--- config.mk ---
export PLATFORM = ihp-sg13g2
export DESIGN_NAME = decoder_clkgen
export DESIGN_NICKNAME = d
export VERILOG_FILES = /design/src/rtl/decoder_clkgen_pkg.sv /design/src/rtl/clk_div_gen.sv /design/src/rtl/decoder_clkgen.sv
export SDC_FILE = /design/constraint.sdc
export NUM_CORES = 1
export LEC_CHECK = 0
export ABC_CLOCK_PERIOD_IN_PS = 2100
export BUFFER_PORTS_ARGS = -buffer_cell sg13g2_buf_2
export CORE_AREA = 20 20 83 86
export CTS_CLUSTER_SIZE = 5
export DETAILED_ROUTE_END_ITERATION = 16
export DIE_AREA = 0 0 103 106
export MAX_ROUTING_LAYER = Metal4
export PLACE_DENSITY = 0.35
export SYNTH_ARGS = -nofsm -noshare
export SYNTH_HDL_FRONTEND = slang
export SYNTH_SLANG_ARGS = --single-unit
--- constraint.sdc ---
create_clock -name clka -period 2.1 [get_ports clka]
set_clock_uncertainty 0.2 [all_clocks]
set_input_delay 0.21 -clock clka [delete_from_list [all_inputs] [get_ports clka]]
set_output_delay 0.21 -clock clka [all_outputs]
set_load 0.01 [all_outputs]
--- src/rtl/decoder_clkgen_pkg.sv ---
// Shared widths and decode helper for the 3:8 decoder with clock generator.
package decoder_clkgen_pkg;

   localparam int SEL_W = 3;
   localparam int OUT_W = 8;
   localparam int CNT_W = 8;

   function automatic logic [OUT_W-1:0] one_hot(input logic [SEL_W-1:0] sel);
      logic [OUT_W-1:0] v;
      v      = '0;
      v[sel] = 1'b1;
      return v;
   endfunction

endpackage

--- src/rtl/clk_div_gen.sv ---
// Divides clk by 2*DIV_HALF; output toggles each time the down-counter
// wraps, and is taken straight from a flop so it cannot glitch.
module clk_div_gen
   import decoder_clkgen_pkg::*;
#(
   parameter int unsigned DIV_HALF = 1
) (
   input  logic clk,
   input  logic rst_n,
   output logic clk_out
);

   localparam logic [CNT_W-1:0] RELOAD = CNT_W'(DIV_HALF - 1);

   logic [CNT_W-1:0] cnt_q;
   logic [CNT_W-1:0] cnt_d;
   logic             clk_q;
   logic             clk_d;

   always_comb begin
      cnt_d = cnt_q - CNT_W'(1);
      clk_d = clk_q;
      if (cnt_q == '0) begin
         cnt_d = RELOAD;
         clk_d = ~clk_q;
      end
   end

   always_ff @(posedge clk or negedge rst_n) begin
      if (!rst_n) begin
         cnt_q <= RELOAD;
         clk_q <= 1'b0;
      end else begin
         cnt_q <= cnt_d;
         clk_q <= clk_d;
      end
   end

   assign clk_out = clk_q;

endmodule

--- src/rtl/decoder_clkgen.sv ---
// 3:8 enabled decoder plus forwarded and divided clocks.
// Define DECODER_OUT_REG_EN to register Out (1-cycle latency).
module decoder_clkgen
   import decoder_clkgen_pkg::*;
#(
   parameter int unsigned DIV_HALF = 1
) (
   input  logic             clka,
   input  logic             rst_n,
   input  logic             E,
   input  logic [SEL_W-1:0] In,
   output logic [OUT_W-1:0] Out,
   output logic             clka_out,
   output logic             clkb_out
);

   logic [OUT_W-1:0] out_d;

   always_comb begin
      out_d = '0;
      if (E) out_d = one_hot(In);
   end

`ifdef DECODER_OUT_REG_EN
   logic [OUT_W-1:0] out_q;

   // Whole-vector register: the one-hot word switches atomically.
   always_ff @(posedge clka or negedge rst_n) begin
      if (!rst_n) out_q <= '0;
      else        out_q <= out_d;
   end

   assign Out = out_q;
`else
   assign Out = out_d;
`endif

   assign clka_out = clka;

   clk_div_gen #(
      .DIV_HALF (DIV_HALF)
   ) u_clk_div_gen (
      .clk     (clka),
      .rst_n   (rst_n),
      .clk_out (clkb_out)
   );

endmodule

Yosys cells after proc, flatten, opt, wreduce, memory -nomap -nowiden:

Index checks and enable logic that the tools add are counted.
Widths: inputs -> output; s select.

* shifts and indexed selects: 0
* div/mod/pow operators: 0
* eq/ne operators: 0
* add/sub/neg operators: 1
* bitwise gates (word level): 1
* multiply operators: 0
* multiplexer cells: 4
* magnitude comparators: 2
* reductions and logical operators: 2

Operator list (count)
* $mux 8: 2
* $logic_not 8->1: 1
* $sub 8x1->8 const B: 1
* $lt 3x4->1 const B: 1
* $demux 1 s3: 1
* $ge 3x1->1 const B: 1
* $logic_and 1x1->1: 1
* $mux 1: 1
* $not 1->1: 1

* memory bits (read-only): 0
* bits in writable memories: 0
* output and inout bits: 10
* memories kept: 0
* bits in latches: 0
* register bits: 9

Longest topological paths before layout:

Gate-level depths: netlist of the first run.

* depth after elaboration: 5
* depth in mapped cells: 4
* depth with buffers taken out: 3

Hierarchy:

Synthesis of the first run repeated with hierarchy kept, for this count alone.

* cell total of the unflattened synthesis: 48
* area total of the unflattened synthesis: 832.8 µm²

By module, submodules not included
* clk_div_gen: area each 705.8 µm², cells each 34, sequential area each 440.9 µm², instances 1
* decoder_clkgen: area each 127.0 µm², cells each 14, sequential area each 0.0 µm², instances 1

==> results.tsv, run 1 <==
stage	metric	value	unit
yosys	post-synth cell types	17	
clock_tree	Reg clk slew, reported paths	0.05	ns
yosys	Synth Cell Area	815	um2
die	number of well taps	0	
finish	most frequent cells in the layout	buf_2, nor2_1, dfrbpq_1	
critical_path	crit path DAT	1.30	ns
critical_path	CP Max Fanout	6	
clock_tree	Post-CTS Resized	0	
sta	RSZ-0062 raised after global routing	no	
detailed_routing	post-DR vias/cell	5.32	
yosys	Mapped Cells	48	
sta	Final setup viols	0	
flow_run	Max Cap Viol	0	
yosys	ranking of synthesized cells by area	dfrbpq_1, nor2_1, xor2_1, nand2b_1, a21oi_1	
die	Initial Util	21.6	%
clock_tree	CTS Root Cell	buf_2	
power	Pleak	177	nW
yosys	syn nets	54	
sta	hold slack	0.0422	ns
detailed_routing	vias	351	
sta	Max-slew headroom	92.8	%
clock_tree	H-tree depth	1	
global_routing	first-pass GRT wire length	2.25	mm
global_routing	vias in the first global route	382	
yosys	Synth top area share	54.1	%
clock_tree	CTS tree	done	
sta	worst setup margin	0.394	ns
yosys	largest area contributor in the netlist	dfrbpq_1	
clock_tree	clock latency on the worst-skew pair	0.16	ns
critical_path	flop2flop setup slack	0.97	ns
global_routing	largest net degree at the start of global routing	7	
global_routing	Global Route Usage Sum	2.83	%
power	VDD IR-drop max	1.04	mV
sta	Slew Limit Fails	0	
outcome	status	completed	
finish	share of layout cells above drive strength 1	30.3	%
placement	Placement Setup Slack	0.576	ns
critical_path	critical path capture point type	primary output	
die	core area	3770	um2
critical_path	data required time at the worst endpoint	1.69	ns
die	Row Count	16	
sta	final hold viol count	0	
die	Die Area	10900	um2
sta	Worst-Margin Slew	0.182	ns
yosys	Yosys warning total	1	
die	IO Count	16	
sta	final setup TNS	0	ns
detailed_routing	1st-iter DRT viols	21	
detailed_routing	drt total wl	1.42	mm
critical_path	crit start category	clock port	
yosys	sequential cell area fraction in the yosys report	54.1	%
global_routing	initial antenna violation count	0	
finish	most common cell after layout, fill and taps aside	buf_2	
finish	Layout Nets	73	
detailed_routing	drt first pass iters	4	
detailed_routing	Post-route DRC	0	
yosys	syn avg cell area	17.0	um2
detailed_routing	wire per inst	21.5	um
finish	Antenna diodes	0	
global_routing	total gr overflow	0	
placement	DPL Wire Length	1.16	mm
clock_tree	CTS max path bufs	2	
placement	GPL Wtd Cong	0.553	
power	Power Density	342	nW/um2
finish	Area growth syn-to-layout	19.2	%
min_path	HP Class	input pin to asynchronous set/reset pin	
die	Die Span X	103	um
critical_path	kind of critical path	clock port to primary output	
clock_tree	hold buffers post-CTS	0	
detailed_routing	Post-DRT Antenna Nets	0	
clock_tree	CTS buffer count	3	
clock_tree	postcts setup bufs	0	
yosys	#FFs+latches synth	9	
sta	max-fanout violation count	0	
die	Die Y	106	um
placement	port bufs	15	
## where the power goes
part           total [W]  switching [W]  internal, W
Clock          0.0000897      0.0000466    0.0000429
Combinational  0.0000146     0.00000815   0.00000640
Sequential      0.000228              0     0.000228
## state kept, by name, summed over array words and instances, names as in the netlist
name                   cells
u_clk_div_gen.cnt_q        8
u_clk_div_gen.clk_out      1
## metal layers
| metal | vias to the layer above | global-route usage [%] | routed length [um] | part of all wire, % |
|---|---|---|---|---|
| Metal1 | 200 | - | - | - |
| Metal2 | 151 | 5.15 | 885 | 62 |
| Metal3 | 0 | 3.19 | 531 | 37 |
| Metal4 | 0 | 0 | 0 | 0 |
| Metal5 | - | - | 0 | 0 |
## cell usage after synthesis
cell type,instances
nand2_1,3
or4_1,1
or3_1,1
nor4_1,2
buf_4,1
nor2b_2,1
a21oi_1,3
dfrbpq_1,9
buf_1,1
mux2_1,1
nor3_2,1
o21ai_1,2
nor2_1,11
inv_1,2
nor3_1,2
nand2b_1,4
xor2_1,3
## worst max-delay path, stage by stage
cell,delay [ns]
buf_2,0.06
buf_2,0.09
buf_2,0.09
## metrics by stage
| stage | instances | utilization, % | cell area, um2 | total power (W) |
|---|---|---|---|---|
| final | 66 | 25.7 | 971 | 0.000332 |
| after global placement | 62 | 24.8 | 936 | 0.000263 |
| after floorplan | 48 | - | 815 | 0.000249 |
| after CTS | 66 | 25.7 | 971 | 0.000336 |
| after detailed placement | 62 | 24.8 | 936 | 0.000263 |
| after global routing | 66 | 25.7 | 971 | 0.000344 |
## area by class of cell
class / instances / area, um2
inverter: 2 / 10.9
clock buffer: 5 / 43.5
fill: 268 / 2800
timing repair buffer: 15 / 134
multi-input combinational: 35 / 341
sequential: 9 / 441
## kinds of logic after synthesis
logic type	Yosys count	synth area share (%)
xor+xnor	3	5.35
mux	1	2.23
compound gates	5	5.57
flops	9	54.1
buf+inv	4	4.01
simple gates	26	28.7
## final timing paths
path	start	end	depth (start not counted)
max	clka	clka_out	3
min	rst_n	u_clk_div_gen.cnt_q[1]	1
max reg2reg	u_clk_div_gen.cnt_q[0]	u_clk_div_gen.cnt_q[6]	3
min reg2reg	u_clk_div_gen.clk_out	u_clk_div_gen.clk_out	1
max in group asynchronous	rst_n	u_clk_div_gen.cnt_q[0]	2
min in group clka	u_clk_div_gen.clk_out	u_clk_div_gen.clk_out	1
Power figures use the tool's default switching activity.
==> inputs of run 2 (changes only) <==
--- a/config.mk
+++ b/config.mk
@@ -5,7 +5,7 @@
 export SDC_FILE = /design/constraint.sdc
 export NUM_CORES = 1
 export LEC_CHECK = 0
-export ABC_CLOCK_PERIOD_IN_PS = 2100
+export ABC_CLOCK_PERIOD_IN_PS = 1650
 export BUFFER_PORTS_ARGS = -buffer_cell sg13g2_buf_2
 export CORE_AREA = 20 20 83 86
 export CTS_CLUSTER_SIZE = 5
==> constraint.sdc (replaced) <==
create_clock -name clka -period 1.65 [get_ports clka]
set_clock_uncertainty 0.2 [all_clocks]
set_input_delay 0.165 -clock clka [delete_from_list [all_inputs] [get_ports clka]]
set_output_delay 0.165 -clock clka [all_outputs]
set_load 0.01 [all_outputs]
==> run 2 against run 1 <==
Effect of this change:
- clock power grew 27%
- worst setup slack lost 0.18 ns
- sequential power grew 27%
- largest power group unchanged
- die area is the same
- count of clock-buffer cells in the layout is the same
- combinational power grew 36%
- core utilization grew 0.43 points
- sequential share of layout area shrank 0.75 points
- power grew 28%
==> results.tsv, run 2 (synthesis results as in run 1) <==
stage	metric	value	unit
sta	Worst-Margin Slew	0.182	ns
clock_tree	CTS max path bufs	2	
sta	worst setup margin	0.217	ns
placement	Placement Setup Slack	0.396	ns
min_path	HP Class	flop to flop	
finish	Layout Nets	74	
power	Power Density	430	nW/um2
sta	Final setup viols	0	
critical_path	critical path capture point type	primary output	
critical_path	crit path DAT	1.07	ns
detailed_routing	vias	351	
finish	Fillers	267	
critical_path	most frequent CP cell	buf_2	
clock_tree	Post-CTS Resized	0	
detailed_routing	Post-route DRC	0	
die	Die Span X	103	um
placement	port bufs	15	
finish	most frequent cells in the layout	buf_2, nor2_1, dfrbpq_1	
detailed_routing	post-DR vias/cell	5.24	
sta	final hold viol count	0	
sta	Max-slew headroom	92.7	%
critical_path	CP max-delay cell	buf_2	
sta	Slew Limit Fails	0	
critical_path	Critical path buffers and inverters	3	
die	Die Y	106	um
finish	largest register by flop count	u_clk_div_gen.cnt_q	
outcome	status	completed	
critical_path	crit path cell chain	buf_2 -> buf_2 -> buf_2	
finish	max reg flops	8	
clock_tree	clock latency on the worst-skew pair	0.15	ns
die	Initial Util	21.6	%
finish	most common cell after layout, fill and taps aside	buf_2	
finish	share of layout cells above drive strength 1	29.9	%
clock_tree	CTS Root Cell	buf_2	
global_routing	Global Route Usage Sum	2.86	%
detailed_routing	Post-DRT Antenna Nets	0	
placement	placed instance count	62	
power	VDD IR-drop max	1.77	mV
global_routing	vias in the first global route	377	
global_routing	initial antenna violation count	0	
global_routing	first-pass GRT wire length	2.25	mm
critical_path	crit-path max cell delay	0.09	ns
sta	final setup TNS	0	ns
detailed_routing	drt total wl	1.42	mm
die	core area	3770	um2
placement	GPL Wtd Cong	0.553	
sta	max-fanout violation count	0	
critical_path	crit start category	clock port	
clock_tree	CTS tree	done	
placement	DP Area	936	um2
finish	Area growth syn-to-layout	21.2	%
critical_path	data required time at the worst endpoint	1.28	ns
detailed_routing	drt first pass iters	2	
critical_path	critical path's top delay family	buffers and inverters	
power	Pleak	177	nW
critical_path	kind of critical path	clock port to primary output	
finish	Reg area	441	um2
die	Row Count	16	
die	number of well taps	0	
detailed_routing	wire per inst	21.2	um
clock_tree	CTS buffer count	3	
die	IO Count	16	
clock_tree	H-tree depth	1	
placement	DPL Wire Length	1.14	mm
sta	RSZ-0062 raised after global routing	no	
global_routing	largest net degree at the start of global routing	7	
clock_tree	Reg clk slew, reported paths	0.06	ns
finish	footprint of the multi-input gates	341	um2
flow_run	Max Cap Viol	0	
finish	fin cells	67	
finish	Final Cell Area	987	um2
die	Die Area	10900	um2
finish	Antenna diodes	0	
detailed_routing	1st-iter DRT viols	27	
global_routing	total gr overflow	0	
critical_path	CP Max Fanout	6	
run 2: cell types whose count changed in the layout (fill, tap and decap cells not counted):
cell and delta:
dlygate4sd3_1 +1
run 2: per-stage QoR:
stage | utilization (%) | total power [W] | hold WS, ns
final | 26.2 | 0.000424 | 0.0888
after global routing | 26.2 | 0.000441 | 0.113
after CTS | 26.2 | 0.000430 | 0.0921
after detailed placement | 24.8 | 0.000335 | 0.0259
after global placement | 24.8 | 0.000335 | 0.0259
after floorplan | - | 0.000317 | 0.0331
run 2: power breakdown:
group	total, W	internal (W)	switching, W
logic	0.0000199	0.00000941	0.0000105
clock network	0.000114	0.0000546	0.0000589
registers	0.000290	0.000290	0
total	0.000424	0.000354	0.0000694
run 2: area by class of cell:
cell class	instances	area share, %
multi-input cells	35	34.6
clock buffers	5	4.41
repair buffers	16	15.3
flip-flops and latches	9	44.7
inverters	2	1.10
run 2: worst reg2reg max path: cells and delay by family, from the launching register on:
kind	cells	stage delay, ns
DFF	1	0.23
muxes	1	0.18
and+or+nand+nor	2	0.42
run 2: path summary, 6_finish.rpt:
check                                       start                      to  slack [ns]  cells after the start
max                                          clka                clka_out        0.22                      3
min                         u_clk_div_gen.clk_out   u_clk_div_gen.clk_out        0.09                      1
max reg2reg                u_clk_div_gen.cnt_q[0]  u_clk_div_gen.cnt_q[6]        0.51                      3
min reg2reg                 u_clk_div_gen.clk_out   u_clk_div_gen.clk_out        0.09                      1
max in group asynchronous                   rst_n   u_clk_div_gen.clk_out        0.64                      3
min in group asynchronous                   rst_n  u_clk_div_gen.cnt_q[1]        0.36                      2
run 2: metal layers:
metal / wire length (um) / track usage (%) / vias to the layer above
Metal1: - / - / 203
Metal2: 914 / 5.43 / 148
Metal3: 507 / 3.06 / 0
Metal4: 0 / 0 / 0
Metal5: 0 / - / -
run 2: repair_timing:
action,in CTS,in global routing
setup buffers,0,0
hold buffers,1,0
hold endpoints to repair,3,0
endpoints found under the setup margin,0,0
==> inputs of run 3 (changes only) <==
--- a/config.mk
+++ b/config.mk
@@ -5,7 +5,7 @@
 export SDC_FILE = /design/constraint.sdc
 export NUM_CORES = 1
 export LEC_CHECK = 0
-export ABC_CLOCK_PERIOD_IN_PS = 1650
+export ABC_CLOCK_PERIOD_IN_PS = 1500
 export BUFFER_PORTS_ARGS = -buffer_cell sg13g2_buf_2
 export CORE_AREA = 20 20 83 86
 export CTS_CLUSTER_SIZE = 5
==> constraint.sdc (replaced) <==
create_clock -name clka -period 1.5 [get_ports clka]
set_clock_uncertainty 0.2 [all_clocks]
set_input_delay 0.15 -clock clka [delete_from_list [all_inputs] [get_ports clka]]
set_output_delay 0.15 -clock clka [all_outputs]
set_load 0.01 [all_outputs]
==> run 3 against run 2 <==
Effect of this change:
- hold slack is essentially flat
- highest routed layer unchanged
- first-iteration DRC count shrank 44%
- power grew 11%
- largest power group unchanged
- critical path type unchanged
- global-route usage grew 0.19 points
==> results.tsv, run 3 (synthesis results as in run 1) <==
stage	metric	value	unit
placement	DPL Wire Length	1.16	mm
clock_tree	Reg clk slew, reported paths	0.06	ns
clock_tree	CTS max path bufs	2	
die	IO Count	16	
detailed_routing	Post-DRT Antenna Nets	0	
sta	Worst-Margin Slew	0.180	ns
finish	share of layout cells above drive strength 1	29.9	%
die	Row Count	16	
global_routing	Global Route Usage Sum	3.05	%
global_routing	grt Metal3 use	3.09	%
placement	GPL Wtd Cong	0.553	
sta	Slew Limit Fails	0	
die	Die Span X	103	um
die	core area	3770	um2
finish	most common cell after layout, fill and taps aside	buf_2	
global_routing	GRT Metal2 Usage	6.02	%
critical_path	critical path capture point type	primary output	
placement	port bufs	15	
finish	Area growth syn-to-layout	21.2	%
clock_tree	clock latency on the worst-skew pair	0.16	ns
finish	max reg flops	8	
global_routing	initial antenna violation count	0	
clock_tree	CTS Root Cell	buf_2	
detailed_routing	1st-iter DRT viols	15	
finish	Antenna diodes	0	
clock_tree	H-tree depth	1	
critical_path	flop2flop setup slack	0.37	ns
detailed_routing	post-DR vias/cell	5.31	
detailed_routing	vias	356	
global_routing	GR Util Metal4	0	%
sta	Final setup viols	0	
global_routing	peak-usage layer in the global routing report	Metal2	
sta	RSZ-0062 raised after global routing	no	
clock_tree	Post-CTS Resized	0	
global_routing	first-pass GRT wire length	2.36	mm
clock_tree	CTS tree	done	
placement	Placement Setup Slack	0.336	ns
clock_tree	CTS buffer count	3	
die	number of well taps	0	
die	Die Area	10900	um2
power	Pleak	176	nW
finish	Layout Nets	74	
critical_path	kind of critical path	clock port to primary output	
min_path	HP Class	flop to flop	
global_routing	total gr overflow	0	
critical_path	CP Max Fanout	6	
sta	final hold viol count	0	
detailed_routing	Post-route DRC	0	
critical_path	crit path DAT	1.00	ns
detailed_routing	drt first pass iters	2	
detailed_routing	drt total wl	1.47	mm
sta	worst setup margin	0.152	ns
finish	most frequent cells in the layout	buf_2, nor2_1, dfrbpq_1	
finish	Final Cell Area	987	um2
flow_run	Max Cap Viol	0	
sta	Max-slew headroom	92.8	%
die	Initial Util	21.6	%
placement	DP Area	936	um2
detailed_routing	wire per inst	21.9	um
global_routing	vias in the first global route	375	
die	Die Y	106	um
finish	largest register by flop count	u_clk_div_gen.cnt_q	
power	Pwr Total	0.000469	W
sta	max-fanout violation count	0	
critical_path	data required time at the worst endpoint	1.15	ns
critical_path	crit start category	clock port	
global_routing	largest net degree at the start of global routing	7	
sta	final setup TNS	0	ns
power	VDD IR-drop max	1.40	mV
power	Power Density	476	nW/um2
outcome	status	completed	
==> run 3: final cells by class <==
type,instances,area [um2]
Fill cell,267,2790
Sequential cell,9,441
Multi-Input combinational cell,35,341
Timing Repair Buffer,16,151
Clock buffer,5,43.5
Inverter,2,10.9
==> run 3: repair_timing <==
action                                 in CTS  in global routing
endpoints found under the hold margin       3                  0
setup buffers                               0                  0
hold buffers                                1                  0
==> run 3: critical path, stage by stage <==
cell and delay (ns):
buf_2 0.06, buf_2 0.09, buf_2 0.09
==> run 3: final timing paths <==
kind                                     endpoint  cells past startpoint                   start
min reg2reg                 u_clk_div_gen.clk_out                      1   u_clk_div_gen.clk_out
min                         u_clk_div_gen.clk_out                      1   u_clk_div_gen.clk_out
max reg2reg                u_clk_div_gen.cnt_q[6]                      3  u_clk_div_gen.cnt_q[0]
min in group asynchronous  u_clk_div_gen.cnt_q[1]                      2                   rst_n
max in group asynchronous  u_clk_div_gen.cnt_q[4]                      3                   rst_n
max                                      clka_out                      3                    clka
==> run 3: power by group <==
part           internal [W]  switching [W]
combinational     0.0000103      0.0000118
clock             0.0000602      0.0000680
sequential         0.000319              0
==> run 3: metrics by stage <==
step | instances | hold slack (ns) | utilization, %
final | 67 | 0.0888 | 26.2
after global routing | 67 | 0.121 | 26.2
after CTS | 67 | 0.0926 | 26.2
after detailed placement | 62 | 0.0109 | 24.8
after global placement | 62 | 0.0109 | 24.8
after floorplan | 48 | 0.0181 | -
==> run 3: metal layers <==
| layer | part of all wire [%] | up-vias | wire length [um] |
|---|---|---|---|
| Metal4 | 0 | 0 | 0 |
| Metal3 | 35 | 0 | 516 |
| Metal1 | - | 204 | - |
| Metal5 | 0 | - | 0 |
| Metal2 | 65 | 152 | 951 |
